**config.mk**
```make
export PLATFORM = asap7
export DESIGN_NAME = tdc_hit_decoder
export DESIGN_NICKNAME = d
export VERILOG_FILES = /design/src/rtl/tdc_hit_decoder.sv
export SDC_FILE = /design/constraint.sdc
export NUM_CORES = 1
export LEC_CHECK = 0
export ABC_AREA = 1
export ABC_CLOCK_PERIOD_IN_PS = 830
export BUFFER_PORTS_ARGS = -buffer_cell BUFx2_ASAP7_75t_R
export CAP_MARGIN = 20
export CORE_MARGIN = 1
export CORE_UTILIZATION = 50
export CORNER = BC
export DETAILED_ROUTE_END_ITERATION = 16
export GPL_TIMING_DRIVEN = 1
export MAX_ROUTING_LAYER = M5
export PLACE_DENSITY_LB_ADDON = 0.1
export SYNTH_ARGS = -nofsm -noshare
export SYNTH_HDL_FRONTEND = slang
export SYNTH_SLANG_ARGS = --single-unit
```
**constraint.sdc**
```tcl
# times in ps, capacitances in fF
create_clock -name iClk -period 830 [get_ports iClk]
set_clock_uncertainty 15 [all_clocks]
set_input_delay 83 -clock iClk [delete_from_list [all_inputs] [get_ports iClk]]
set_output_delay 83 -clock iClk [all_outputs]
set_load 1 [all_outputs]
```
**src/rtl/tdc_hit_decoder.sv**
```systemverilog
// Start/Stop thermometer decoder with a coarse cycle counter.
// Emits one pulse-width record per hit through a small first-word fall-through FIFO.
module tdc_hit_decoder #(
    parameter int NUM_TAPS   = 120,
    parameter int FINE_W     = 7,
    parameter int COARSE_W   = 12,
    parameter int FIFO_DEPTH = 4
) (
    input  logic                         iClk,
    input  logic                         iRst_n,
    input  logic                         iStartValid,
    input  logic [NUM_TAPS-1:0]          iStartTaps,
    input  logic                         iStopValid,
    input  logic [NUM_TAPS-1:0]          iStopTaps,
    output logic                         oValid,
    input  logic                         iReady,
    output logic [COARSE_W-1:0]          oCoarse,
    output logic [FINE_W-1:0]            oFineStart,
    output logic [FINE_W-1:0]            oFineStop,
    output logic [COARSE_W+FINE_W:0]     oWidth,
    output logic                         oTimeout,
    output logic [7:0]                   oDropCnt
);

    localparam int WIDTH_W = COARSE_W + FINE_W + 1;
    localparam int CALC_W  = WIDTH_W + 1;
    localparam int PTR_W   = $clog2(FIFO_DEPTH);
    localparam int REC_W   = 1 + COARSE_W + 2 * FINE_W + WIDTH_W;

    typedef enum logic {
        IDLE,
        WAIT_STOP
    } state_t;

    state_t                state;
    logic [COARSE_W-1:0]   coarseCnt;
    logic [COARSE_W-1:0]   elapsed;
    logic [NUM_TAPS-1:0]   startWord;

    logic                  s1Valid;
    logic                  s1Timeout;
    logic [COARSE_W-1:0]   s1Coarse;
    logic [NUM_TAPS-1:0]   s1StartTaps;
    logic [NUM_TAPS-1:0]   s1StopTaps;

    logic                  s2Valid;
    logic                  s2Timeout;
    logic [COARSE_W-1:0]   s2Coarse;
    logic [FINE_W-1:0]     s2FineStart;
    logic [FINE_W-1:0]     s2FineStop;

    logic [WIDTH_W-1:0]    scaledCoarse;
    logic signed [CALC_W-1:0] rawWidth;
    logic [WIDTH_W-1:0]    clampWidth;
    logic [REC_W-1:0]      newRecord;

    logic [REC_W-1:0]      mem [FIFO_DEPTH];
    logic [PTR_W:0]        wrPtr;
    logic [PTR_W:0]        rdPtr;
    logic [7:0]            dropCnt;
    logic                  fifoEmpty;
    logic                  fifoFull;
    logic                  doPop;
    logic                  doPush;

    // Ones-count decode tolerates bubbles in the thermometer word.
    function automatic logic [FINE_W-1:0] popCount(input logic [NUM_TAPS-1:0] taps);
        logic [FINE_W-1:0] sum;
        sum = '0;
        for (int i = 0; i < NUM_TAPS; i++) begin
            sum = sum + FINE_W'(taps[i]);
        end
        return sum;
    endfunction

    assign elapsed = coarseCnt + COARSE_W'(1);

    // Hit FSM and first pipeline stage: the first start wins, a stop or a
    // saturated counter closes the hit and hands the raw words to the decoder.
    always_ff @(posedge iClk or negedge iRst_n) begin
        if (!iRst_n) begin
            state       <= IDLE;
            coarseCnt   <= '0;
            startWord   <= '0;
            s1Valid     <= 1'b0;
            s1Timeout   <= 1'b0;
            s1Coarse    <= '0;
            s1StartTaps <= '0;
            s1StopTaps  <= '0;
        end else begin
            s1Valid <= 1'b0;
            case (state)
                IDLE: begin
                    if (iStartValid && iStopValid) begin
                        s1Valid     <= 1'b1;
                        s1Timeout   <= 1'b0;
                        s1Coarse    <= '0;
                        s1StartTaps <= iStartTaps;
                        s1StopTaps  <= iStopTaps;
                    end else if (iStartValid) begin
                        state     <= WAIT_STOP;
                        coarseCnt <= '0;
                        startWord <= iStartTaps;
                    end
                end
                WAIT_STOP: begin
                    if (iStopValid) begin
                        s1Valid     <= 1'b1;
                        s1Timeout   <= 1'b0;
                        s1Coarse    <= elapsed;
                        s1StartTaps <= startWord;
                        s1StopTaps  <= iStopTaps;
                        state       <= IDLE;
                    end else if (elapsed == '1) begin
                        s1Valid     <= 1'b1;
                        s1Timeout   <= 1'b1;
                        s1Coarse    <= elapsed;
                        s1StartTaps <= startWord;
                        s1StopTaps  <= '0;
                        state       <= IDLE;
                    end else begin
                        coarseCnt <= elapsed;
                    end
                end
            endcase
        end
    end

    // Second pipeline stage: fine counts for both words.
    always_ff @(posedge iClk or negedge iRst_n) begin
        if (!iRst_n) begin
            s2Valid     <= 1'b0;
            s2Timeout   <= 1'b0;
            s2Coarse    <= '0;
            s2FineStart <= '0;
            s2FineStop  <= '0;
        end else begin
            s2Valid     <= s1Valid;
            s2Timeout   <= s1Timeout;
            s2Coarse    <= s1Coarse;
            s2FineStart <= popCount(s1StartTaps);
            s2FineStop  <= popCount(s1StopTaps);
        end
    end

    // One extra bit of headroom keeps the subtraction signed; only coarse=0 can go negative.
    always_comb begin
        scaledCoarse = WIDTH_W'(s2Coarse) * WIDTH_W'(NUM_TAPS);
        rawWidth     = $signed({1'b0, scaledCoarse})
                     + $signed(CALC_W'(s2FineStart))
                     - $signed(CALC_W'(s2FineStop));
        clampWidth   = '0;
        if (!s2Timeout && rawWidth >= 0) begin
            clampWidth = rawWidth[WIDTH_W-1:0];
        end
        newRecord = {s2Timeout, s2Coarse, s2FineStart, s2FineStop, clampWidth};
    end

    assign fifoEmpty = (wrPtr == rdPtr);
    assign fifoFull  = (wrPtr[PTR_W] != rdPtr[PTR_W]) &&
                       (wrPtr[PTR_W-1:0] == rdPtr[PTR_W-1:0]);
    assign doPop     = !fifoEmpty && iReady;
    assign doPush    = s2Valid && (!fifoFull || doPop);

    // Record FIFO: a pop in the same cycle frees the slot for a push into a full FIFO.
    always_ff @(posedge iClk or negedge iRst_n) begin
        if (!iRst_n) begin
            wrPtr   <= '0;
            rdPtr   <= '0;
            dropCnt <= '0;
            for (int i = 0; i < FIFO_DEPTH; i++) begin
                mem[i] <= '0;
            end
        end else begin
            if (doPush) begin
                mem[wrPtr[PTR_W-1:0]] <= newRecord;
                wrPtr <= wrPtr + (PTR_W+1)'(1);
            end
            if (doPop) begin
                rdPtr <= rdPtr + (PTR_W+1)'(1);
            end
            if (s2Valid && !doPush && dropCnt != 8'hFF) begin
                dropCnt <= dropCnt + 8'd1;
            end
        end
    end

    assign oValid   = !fifoEmpty;
    assign oDropCnt = dropCnt;
    assign {oTimeout, oCoarse, oFineStart, oFineStop, oWidth} = mem[rdPtr[PTR_W-1:0]];

endmodule
```
## Word-level counts from Yosys, hierarchy flattened

Cells that the tools add are included.
W data, S select, Z words.

| word-level totals | value |
|---|---|
| output and inout bits | 56 |
| word-level logic and storage cells | 337 |
| flip-flop bits (word level) | 617 |
| bits of input ports | 245 |

| operators by class | value |
|---|---|
| $mul | 1 |
| magnitude comparators | 4 |
| reduce and logical (&&, ||, !) cells | 16 |
| bitwise operators | 4 |
| equal/unequal tests | 11 |
| $add $sub $neg | 244 |
| mux-type cells | 37 |

Operator list:

| kind | count |
|---|---|
| $add A7 B1 Y7 | 226 |
| $mux W120 | 6 |
| $pmux W120 S2 | 2 |
| $bwmux W188 | 1 |
| $mux W47 | 3 |
| $bmux W47 S2 | 1 |
| $demux W47 S2 | 1 |
| $mux W12 | 7 |
| $pmux W12 S2 | 2 |
| $ge A21 B1 Y1 const B | 1 |
| $sub A20 B7 Y21 | 1 |
| $add A19 B7 Y20 | 1 |
| $mux W20 | 1 |
| $mul A12 B4 Y16 const B | 1 |
| $add A6 B1 Y7 | 2 |
| $add A12 B1 Y12 const B | 1 |
| $add A5 B1 Y6 | 2 |
| $eq A12 B12 Y1 const B | 1 |
| $add A4 B1 Y5 | 2 |
| $mux W1 | 10 |
| $ne A2 B2 Y1 const B | 5 |
| $add A3 B1 Y4 | 2 |
| $add A8 B1 Y8 const B | 1 |
| $logic_and A1 B1 Y1 | 8 |
| 18 further kinds | 29 |

## Depth between registers and ports, before layout

Gate-level depths: netlist (run 1).

| logic depth | value |
|---|---|
| depth after elaboration | 119 |
| gate-level depth with buffers | 31 |
| mapped depth without buffers | 30 |

## Worst setup path before layout (run 1)

OpenSTA, ideal clock, no wires.

| timing path | value |
|---|---|
| kind | register to register |
| start point | reg s1StopTaps[37] |
| end point | reg s2FineStop[6] |
| cell stages (with the launch flop) | 25 |
| buffers on the path | 0 |
| setup time | 14.8 ps |
| arrival | 642.6 ps |
| clock period less this slack | 672.3 ps |
| setup slack | 157.7 ps |
| cell sequence | DFFASRHQNx1 > INVx1 > FAx1 > FAx1 > FAx1 > FAx1 > INVx1 > FAx1 > INVx1 > FAx1 > INVx1 > FAx1 > INVx1 > FAx1 > INVx1 > FAx1 > INVx1 > NOR2x1 > FAx1 > INVx1 > AO221x1 > NAND2x1 > AO21x1 > NAND2x1 > AO21x1 |

| between the ends | value |
|---|---|
| cells in the longest elaborated chain, start to end | 83 |

RTL lines:

| element | RTL line | RTL |
|---|---|---|
| start, declared | 44 | `logic [NUM_TAPS-1:0] s1StopTaps;` |
| start signal, assigned | 99 | `s1StopTaps <= iStopTaps;` |
| start signal, assigned | 112 | `s1StopTaps <= iStopTaps;` |
| $add A7 B1 Y7 (83 in series) | 71 | `sum = sum + FINE_W'(taps[i]);` |
| end signal, assigned | 142 | `s2FineStop <= popCount(s1StopTaps);` |
| end, declared | 50 | `logic [FINE_W-1:0] s2FineStop;` |

No other way between the ends.
A chain may end at the register's enable or synchronous reset.

## Worst setup path after layout (run 1)

| timing path | value |
|---|---|
| start point | reg s1StopTaps[91] |
| end point | reg s2FineStop[6] |

| between the ends | value |
|---|---|
| cells in the longest elaborated chain, start to end | 29 |

RTL lines:

| element | RTL line |
|---|---|
| $add A7 B1 Y7 (29 in series) | 71 |

No other way between the ends.

==> results of run 1 <==
-- worst max-delay path, cell delays in order, from the launching register on --
cell	delay [ps]
DFFASRHQNx1	47
INVx1	15
FAx1	52
FAx1	57
FAx1	61
FAx1	58
FAx1	53
FAx1	49
INVx1	14
FAx1	41
INVx1	14
FAx1	41
INVx1	13
FAx1	50
INVx1	12
NOR2x1	13
FAx1	16
INVx1	14
AO221x1	25
NAND2x1	7
AO21x1	17
NAND2x1	7
AO21x1	12
-- layer usage --
metal,wire length (um),up-vias,global-route usage [%]
M7,0,-,-
M6,0,0,-
M5,293,0,1.77
M4,879,257,1.99
M3,5200,1639,21.9
M2,3990,18700,27.1
M1,-,11900,-
-- final cells by class --
type                            count  area share [%]
Clock buffer                       50            2.22
Clock inverter                     10           0.212
Inverter                          717            5.45
Multi-Input combinational cell   2157            41.0
Sequential cell                   613            40.2
Tap cell                          296            1.49
Tie cell                          614            4.65
Timing Repair Buffer              348            4.71
-- state kept, by name, summed over array words and instances, names as in the netlist --
name and flops:
mem 184, s1StartTaps 120, s1StopTaps 120, startWord 120, coarseCnt 12, s1Coarse 12, s2Coarse 12, oDropCnt 8
s2FineStart 7, s2FineStop 7, rdPtr 3, wrPtr 3, s1Timeout 1, s1Valid 1, s2Timeout 1, s2Valid 1
state 1
-- metrics by stage --
stage               util [%]  worst slack (ps)  hold WS [ps]  instances
floorplan                  -               158          15.8       4297
global placement        54.8               115          16.7       4720
detailed placement      54.9               106          17.0       4724
CTS                     56.4              99.1        0.0177       4800
global route            56.4              68.6        0.0429       4805
finish                  56.4               109          5.85       4805
-- logic make-up (layout without fill, tap and decap cells) --
family | Yosys count | in the layout | synth area share [%]
AO/OA/AOI/OAI | 935 | 935 | 18.0
buffers and inverters | 913 | 1125 | 9.26
AND/OR/NAND/NOR | 880 | 880 | 15.1
flip-flops | 613 | 613 | 44.9
adder cells (fa/ha/maj) | 240 | 240 | 9.46
XOR/XNOR | 102 | 102 | 3.17
other | 2 | 614 | 0.0169
-- worst max-delay path by stage --
stage | from | to | slack [ps]
global route | s1StopTaps[91]$_DFFE_PN0P_ | s2FineStop[6]$_DFF_PN0_ | 69
finish | s1StopTaps[91]$_DFFE_PN0P_ | s2FineStop[6]$_DFF_PN0_ | 109
CTS | s1StopTaps[91]$_DFFE_PN0P_ | s2FineStop[6]$_DFF_PN0_ | 99
global placement | s1StopTaps[37]$_DFFE_PN0P_ | s2FineStop[6]$_DFF_PN0_ | 115
floorplan | s1StopTaps[37]$_DFFE_PN0P_ | s2FineStop[6]$_DFF_PN0_ | 158
detailed placement | s1StopTaps[91]$_DFFE_PN0P_ | s2FineStop[6]$_DFF_PN0_ | 106
-- layout by cell type (no fill, tap or decap), drive strengths merged, types with 2 or more instances in the layout --
cell type | Yosys | routed
FA | 239 | 239
AND4 | 3 | 3
NOR3 | 2 | 2
BUF | 196 | 398
NOR2 | 603 | 603
OA22 | 2 | 2
OA21 | 69 | 69
AND2 | 36 | 36
AND3 | 163 | 163
AO32 | 4 | 4
OR4 | 2 | 2
OR3 | 6 | 6
INV | 717 | 726
AOI21 | 101 | 101
TIEHI | 1 | 613
NAND3 | 3 | 3
AO221 | 48 | 48
DFFASRHQN | 613 | 613
AO22 | 2 | 2
XOR2 | 81 | 81
XNOR2 | 21 | 21
AO21 | 563 | 563
NAND2 | 56 | 56
OR2 | 5 | 5
OAI21 | 144 | 144
==> results.sh, run 1 <==
export IMPL_synth_area_per_cell_sq_um=0.140
export IMPL_end_kind="register"
export IMPL_final_setup_viol_count=0
export IMPL_fp_dieW_um=34.2
export IMPL_htreeDepth=2
export IMPL_synthCells=3685
export IMPL_yosys_area_top_type_share_pct=44.9
export IMPL_final_area_sq_um=578
export IMPL_hold_depth=2
export IMPL_cts_root_buf="BUFx8"
export IMPL_hpwl_um=7600
export IMPL_max_freq_mhz=1390
export IMPL_hold_viol=0
export IMPL_clkTransAtPathRegs_ps=15
export IMPL_violations="slew limit"
export IMPL_crit_arrival_ps=765
export IMPL_grt_pass1_wl_um=16200
export IMPL_cts_buffers_inserted=35
export IMPL_worstMarginPinSlew_ps=320
export IMPL_ctsResizeCount=0
export IMPL_ys_flop_type="DFFASRHQNx1"
export IMPL_netlist_area_sq_um=517
export IMPL_clock_path_buffers=3
export IMPL_grt_use_total_pct=14.0
export IMPL_grt_max_degree=126
export IMPL_fin_tns_setup_ps=0
export IMPL_start_util_pct=50.5
export IMPL_reg2regPathDepth=22
export IMPL_cap_violations=0
export IMPL_synthTopCellsByCount="INVx1 (713), DFFASRHQNx1 (613), NOR2x1 (602)"
export IMPL_first_global_vias=30000
export IMPL_r2r_start="s1StopTaps[91]$_DFFE_PN0P_"
export IMPL_register_area_sq_um=232
export IMPL_synth_top_area_cell="DFFASRHQNx1"
export IMPL_synth_warnings=1
export IMPL_rows=118
export IMPL_nets=4970
export IMPL_grt_overflow=0
export IMPL_pin_count=301
export IMPL_syn2layout_area_growth_pct=11.7
export IMPL_dieArea_sq_mm=0.00117
export IMPL_yosysMostFrequentCell="INVx1"
export IMPL_min_period_ps=721
export IMPL_drt_wl_total_um=10400
export IMPL_slew_violations=8
export IMPL_ctsHoldBuffers=16
export IMPL_hp_class="in2reg"
export IMPL_wl_per_cell_um=2.16
export IMPL_viasPerCell=6.77
export IMPL_port_buffers=299
export IMPL_cts_tree="built"
export IMPL_maxSlewHeadroom_pct=-0.101
export IMPL_worst_path_max_fanout=3
export IMPL_worstPathRequired_ps=874
export IMPL_synth_cell_types=43
export IMPL_r2r_end="s2FineStop[6]$_DFF_PN0_"
export IMPL_gp_congestion=0.629
export IMPL_yosysSeqAreaShare_pct=44.9
export IMPL_place_area_sq_um=562
export IMPL_hp_start="iStartTaps[90]"
export IMPL_async_flop_share_pct=100
export IMPL_diodes=0
export IMPL_critPathKind="reg2reg"
export IMPL_rsz0062_at_grt="false"
export IMPL_drtAntennaViolNets=0
export IMPL_drtPass1Iterations=6
export IMPL_die_h_um=34.2
export IMPL_reg2reg_setup_slack_ps=109
export IMPL_worstSetupStartpointType="register"
export IMPL_status="finished with violations"
export IMPL_core_sq_mm=0.00102
export IMPL_clk_insertion_delay_late_ps=75
export IMPL_drive_gt1_share_pct=14.3
export IMPL_whs_endpoint="startWord[90]$_DFFE_PN0P_"
export IMPL_dr_first_iter_drc_count=983
export IMPL_synth_area_leaders="DFFASRHQNx1 (45%), NOR2x1 (10%), AO21x1 (9.5%), FAx1 (9.4%), INVx1 (6.0%)"
export IMPL_fin_crit_sh_pct=86.9
export IMPL_post_cts_setup_buffer_count=0
export IMPL_multi_input_comb_area_sq_um=237
export IMPL_clock_sinks=613
export IMPL_nFillCells=5708
export IMPL_yosys_register_bits=613
export IMPL_drc=0
export IMPL_num_vias=32500
Power of run 1 is left out: the tool's default activity adds up to more than one toggle a clock period on the data nets, which glitch-free logic cannot reach.
==> inputs of run 2 (changes only) <==
--- a/config.mk
+++ b/config.mk
@@ -10,10 +10,10 @@
 export BUFFER_PORTS_ARGS = -buffer_cell BUFx2_ASAP7_75t_R
 export CAP_MARGIN = 20
 export CORE_MARGIN = 1
-export CORE_UTILIZATION = 50
+export CORE_UTILIZATION = 44
 export CORNER = BC
 export DETAILED_ROUTE_END_ITERATION = 16
-export GPL_TIMING_DRIVEN = 1
+export GPL_TIMING_DRIVEN = 0
 export MAX_ROUTING_LAYER = M5
 export PLACE_DENSITY_LB_ADDON = 0.1
 export SYNTH_ARGS = -nofsm -noshare
==> run 2 against run 1 <==
  * The run now ends clean
  * Routed wire length rose by 12%
  * Clock-buffer cell count did not move
  * Via count rose by 4.6%
  * Die area rose by 13%
  * Sequential cell count did not move
  * Critical path depth did not move
  * First-iteration DRC count rose by 10%
  * Setup slack got worse by 35 ps
  * Sequential share of layout area fell by 1.3 points
  * Critical endpoint unchanged
==> results.sh, run 2 (same netlist as run 1, synthesis figures left out) <==
export IMPL_start_util_pct=44.4
export IMPL_slew_violations=0
export IMPL_num_vias=34000
export IMPL_first_global_vias=31200
export IMPL_dieArea_sq_mm=0.00132
export IMPL_nets=5197
export IMPL_worst_path_max_fanout=3
export IMPL_drtPass1Iterations=4
export IMPL_die_h_um=36.3
export IMPL_core_sq_mm=0.00116
export IMPL_htreeDepth=2
export IMPL_register_area_sq_um=232
export IMPL_fin_crit_sh_pct=91.1
export IMPL_diodes=0
export IMPL_cts_tree="built"
export IMPL_gp_congestion=0.625
export IMPL_clk_insertion_delay_late_ps=76
export IMPL_place_area_sq_um=577
export IMPL_crit_start="s1StopTaps[93]$_DFFE_PN0P_"
export IMPL_fp_dieW_um=36.3
export IMPL_cap_violations=0
export IMPL_rows=126
export IMPL_critPathKind="reg2reg"
export IMPL_final_util_pct=51.3
export IMPL_cts_root_buf="BUFx8"
export IMPL_nFillCells=6504
export IMPL_crit_arrival_ps=799
export IMPL_end_kind="register"
export IMPL_hp_class="in2reg"
export IMPL_pin_count=301
export IMPL_worstPathRequired_ps=873
export IMPL_final_setup_viol_count=0
export IMPL_multi_input_comb_area_sq_um=237
export IMPL_drt_wl_total_um=11600
export IMPL_grt_max_degree=112
export IMPL_cts_buffers_inserted=35
export IMPL_layoutNonFillerInstCount=5049
export IMPL_grt_overflow=0
export IMPL_port_buffers=299
export IMPL_drive_gt1_share_pct=18.3
export IMPL_clock_path_buffers=3
export IMPL_clkTransAtPathRegs_ps=16
export IMPL_final_common_cell="INVx1"
export IMPL_drc=0
export IMPL_layout_common_cells="INVx1 (713), DFFASRHQNx1 (613), TIEHIx1 (613)"
export IMPL_wl_per_cell_um=2.30
export IMPL_syn2layout_area_growth_pct=15.5
export IMPL_clock_sinks=613
export IMPL_r2r_start="s1StopTaps[93]$_DFFE_PN0P_"
export IMPL_final_area_sq_um=597
export IMPL_viasPerCell=6.74
export IMPL_hpwl_um=8920
export IMPL_status="complete, no violations"
export IMPL_placed_cells=4918
export IMPL_grt_use_total_pct=13.8
export IMPL_grt_pass1_wl_um=17600
export IMPL_reg2regPathDepth=22
export IMPL_min_period_ps=756
export IMPL_reg2reg_setup_slack_ps=74
export IMPL_drtAntennaViolNets=0
export IMPL_rsz0062_at_grt="false"
export IMPL_largest_register_ffs=184
export IMPL_worstMarginPinSlew_ps=316
export IMPL_maxSlewHeadroom_pct=1.10
export IMPL_hp_start="iStartTaps[20]"
export IMPL_dr_first_iter_drc_count=1083
export IMPL_r2r_end="s2FineStop[6]$_DFF_PN0_"
export IMPL_hold_viol=0
export IMPL_regMostFlops="mem"
export IMPL_worstSetupStartpointType="register"
export IMPL_max_freq_mhz=1320
export IMPL_crit_path_end="s2FineStop[6]$_DFF_PN0_"
run 2: cell types whose count changed in the layout (fill, tap and decap cells not counted), sizes merged:
cell,delta
CKINVDC,+1
INV,-4
BUF,+227
run 2: routing by layer:
| layer | track usage, % | part of all wire, % | vias up | wire, um |
|---|---|---|---|---|
| M1 | - | - | 12400 | - |
| M2 | 25.5 | 39 | 19800 | 4520 |
| M3 | 22.4 | 51 | 1557 | 5910 |
| M4 | 1.97 | 7.4 | 235 | 863 |
| M5 | 1.91 | 2.8 | 0 | 322 |
| M6 | - | 0 | 0 | 0 |
| M7 | - | 0 | - | 0 |
run 2: worst max-delay path, cell delays in order, from the launching register on:
cell,delay (ps)
DFFASRHQNx1,46
INVx1,13
FAx1,52
FAx1,59
FAx1,75
FAx1,69
FAx1,55
FAx1,50
INVx1,14
FAx1,37
INVx1,15
FAx1,41
INVx1,13
FAx1,50
INVx1,12
NOR2x1,14
FAx1,16
INVx1,14
AO221x1,25
NAND2x1,7
AO21x1,17
NAND2x1,7
AO21x1,15
run 2: worst min-delay path by stage:
| stage | endpoint | slack (ps) | cells after the start |
|---|---|---|---|
| 5_1_grt | startWord[66]$_DFFE_PN0P_ | 0.3 | 2 |
| 3_3_place_gp | s2Valid$_DFF_PN0_ | 17 | 1 |
| 3_5_place_dp | s2Valid$_DFF_PN0_ | 17 | 1 |
| 2_1_floorplan | s2Valid$_DFF_PN0_ | 16 | 1 |
| 6_report | startWord[20]$_DFFE_PN0P_ | 5 | 2 |
| 4_1_cts | startWord[91]$_DFFE_PN0P_ | 0.06 | 2 |
run 2: final cells by class:
type,count,share of cell area [%]
Tie cell,614,4.50
Sequential cell,613,38.9
Inverter,717,5.27
Clock buffer,50,2.26
Clock inverter,7,0.178
Timing Repair Buffer,379,4.97
Buffer,196,2.75
Tap cell,316,1.54
Multi-Input combinational cell,2157,39.6
run 2: what timing repair did:
| item | in CTS | in global routing |
|---|---|---|
| gates resized for setup | 0 | 0 |
| hold endpoints to repair | 88 | 1 |
| hold buffers | 72 | 1 |
| setup buffers | 0 | 0 |
| endpoints found under the setup margin | 0 | 0 |
run 2: stage by stage:
| stage | setup TNS [ps] | setup WS (ps) | hold slack (ps) |
|---|---|---|---|
| after floorplan | 0 | 158 | 15.8 |
| after global placement | -48669 | -184 | 17.1 |
| after detailed placement | 0 | 74.8 | 16.8 |
| after CTS | 0 | 67.9 | 0.0647 |
| after global routing | 0 | 34.0 | 0.336 |
| final | 0 | 74.2 | 5.05 |
Power of run 2 is left out for the same reason.
==> inputs of run 3 (changes only) <==
--- a/config.mk
+++ b/config.mk
@@ -9,6 +9,7 @@
 export ABC_CLOCK_PERIOD_IN_PS = 830
 export BUFFER_PORTS_ARGS = -buffer_cell BUFx2_ASAP7_75t_R
 export CAP_MARGIN = 20
+export CORE_ASPECT_RATIO = 1.75
 export CORE_MARGIN = 1
 export CORE_UTILIZATION = 44
 export CORNER = BC
==> run 3 against run 2 <==
  * Die area rose by 0.41%
  * Sequential cell count stayed put
  * Final cell count increased by 2.7%
  * Register-to-register slack worse by 16 ps
  * Final area up 1.4%
  * Non-clock buffer count grew 35
  * Routed wire length increased by 8.0%
  * Via count is 0.68% higher
  * Critical path type unchanged
==> results.sh, run 3 (same netlist as run 1, synthesis figures left out) <==
export IMPL_status="complete, no violations"
export IMPL_gp_congestion=0.665
export IMPL_start_util_pct=44.3
export IMPL_crit_start="s1StartTaps[47]$_DFFE_PN0P_"
export IMPL_cts_tree="built"
export IMPL_grt_overflow=0
export IMPL_largest_register_ffs=184
export IMPL_hold_depth=2
export IMPL_final_common_cell="INVx1"
export IMPL_regMostFlops="mem"
export IMPL_drt_wl_total_um=12500
export IMPL_dr_wl_m4_um=912
export IMPL_cts_buffers_inserted=30
export IMPL_critPathKind="reg2reg"
export IMPL_post_place_ws_ps=56.1
export IMPL_hpwl_um=10100
export IMPL_layout_common_cells="INVx1 (713), DFFASRHQNx1 (613), TIEHIx1 (613)"
export IMPL_final_area_sq_um=606
export IMPL_wl_m3_um=7250
export IMPL_nets=5227
export IMPL_drive_gt1_share_pct=18.9
export IMPL_cts_root_buf="BUFx16f"
export IMPL_drtPass1Iterations=5
export IMPL_rows=167
export IMPL_maxSlewHeadroom_pct=11.2
export IMPL_num_vias=34200
export IMPL_worstPathRequired_ps=881
export IMPL_hold_viol=0
export IMPL_clk_insertion_delay_late_ps=79
export IMPL_fin_tns_setup_ps=0
export IMPL_min_period_ps=772
export IMPL_whs_endpoint="startWord[6]$_DFFE_PN0P_"
export IMPL_r2r_start="s1StartTaps[47]$_DFFE_PN0P_"
export IMPL_grt_max_degree=127
export IMPL_core_sq_mm=0.00117
export IMPL_nFillCells=6523
export IMPL_register_area_sq_um=232
export IMPL_place_area_sq_um=580
export IMPL_timing_hold_ws_ps=5.66
export IMPL_final_setup_viol_count=0
export IMPL_hp_class="in2reg"
export IMPL_first_global_vias=32600
export IMPL_pin_count=301
export IMPL_syn2layout_area_growth_pct=17.2
export IMPL_cap_violations=0
export IMPL_setup_slack_ps=58.0
export IMPL_rsz0062_at_grt="false"
export IMPL_crit_arrival_ps=823
export IMPL_die_h_um=47.4
export IMPL_port_buffers=299
export IMPL_multi_input_comb_area_sq_um=237
export IMPL_fp_dieW_um=27.9
export IMPL_wl_per_cell_um=2.42
export IMPL_fin_crit_sh_pct=93.0
export IMPL_reg2reg_setup_slack_ps=58
export IMPL_diodes=0
export IMPL_slew_violations=0
export IMPL_worst_path_max_fanout=3
export IMPL_dieArea_sq_mm=0.00132
export IMPL_clkTransAtPathRegs_ps=22
export IMPL_r2r_end="s2FineStart[6]$_DFF_PN0_"
export IMPL_clock_path_buffers=3
export IMPL_ctsResizeCount=0
export IMPL_worstSetupStartpointType="register"
export IMPL_viasPerCell=6.60
export IMPL_drc=0
export IMPL_hp_start="iStartTaps[6]"
export IMPL_worstMarginPinSlew_ps=284
export IMPL_drtAntennaViolNets=0
export IMPL_max_freq_mhz=1300
export IMPL_end_kind="register"
export IMPL_htreeDepth=1
export IMPL_clock_sinks=613
export IMPL_reg2regPathDepth=21
export IMPL_dr_first_iter_drc_count=825
export IMPL_grt_use_total_pct=14.9
export IMPL_grt_pass1_wl_um=18900
export IMPL_drt_m2_wl_um=4100
-- run 3: changes by cell type in the layout (fill, tap and decap cells not counted), sizes merged --
cell / previous run / this run
BUF: 625 / 651
CKINVDC: 2 / 3
INV: 722 / 729
-- run 3: worst max path at each step --
stage / slack, ps / depth (start not counted) / to
floorplan: 158 / 24 / s2FineStop[6]$_DFF_PN0_
global placement: -188 / 1 / startWord[42]$_DFFE_PN0P_
detailed placement: 56 / 21 / s2FineStart[6]$_DFF_PN0_
CTS: 47 / 21 / s2FineStart[6]$_DFF_PN0_
global route: 23 / 23 / s2FineStart[6]$_DFF_PN0_
finish: 58 / 21 / s2FineStart[6]$_DFF_PN0_
-- run 3: stage by stage --
| step | utilization, % | cells |
|---|---|---|
| detailed placement | 49.8 | 5021 |
| CTS | 51.9 | 5184 |
| finish | 51.9 | 5185 |
| floorplan | - | 4297 |
| global placement | 49.5 | 5014 |
| global route | 51.9 | 5185 |
-- run 3: metal layers --
metal / GRT usage (%) / part of all wire, % / vias up
M1: - / - / 12400
M2: 23.8 / 33 / 20100
M3: 27.5 / 58 / 1555
M4: 1.75 / 7.3 / 184
M5: 1.82 / 2.3 / 0
M6: - / 0 / 0
M7: - / 0 / -
-- run 3: final cells by class --
class	instances	area share [%]
Clock inverter	15	0.344
Sequential cell	613	38.4
Tap cell	418	2.01
Buffer	196	2.71
Multi-Input combinational cell	2157	39.1
Inverter	717	5.19
Timing Repair Buffer	414	5.36
Tie cell	614	4.43
Clock buffer	41	2.50
-- run 3: repair_timing --
item	in CTS	in global routing
endpoints found under the hold margin	107	0
setup buffers	0	0
hold buffers	107	0
-- run 3: critical path: stages (launching register included) --
cell and delay, ps:
DFFASRHQNx1 55, FAx1 77, FAx1 61, FAx1 51, INVx1 15, FAx1 48, FAx1 57, FAx1 49
INVx1 16, FAx1 40, INVx1 18, FAx1 42, INVx1 12, FAx1 58, INVx1 14, NOR2x1 14
FAx1 28, NOR2x1 15, OA22x2 22, AO21x1 16, AO21x1 14, AO21x1 16
Power of run 3 is left out for the same reason.
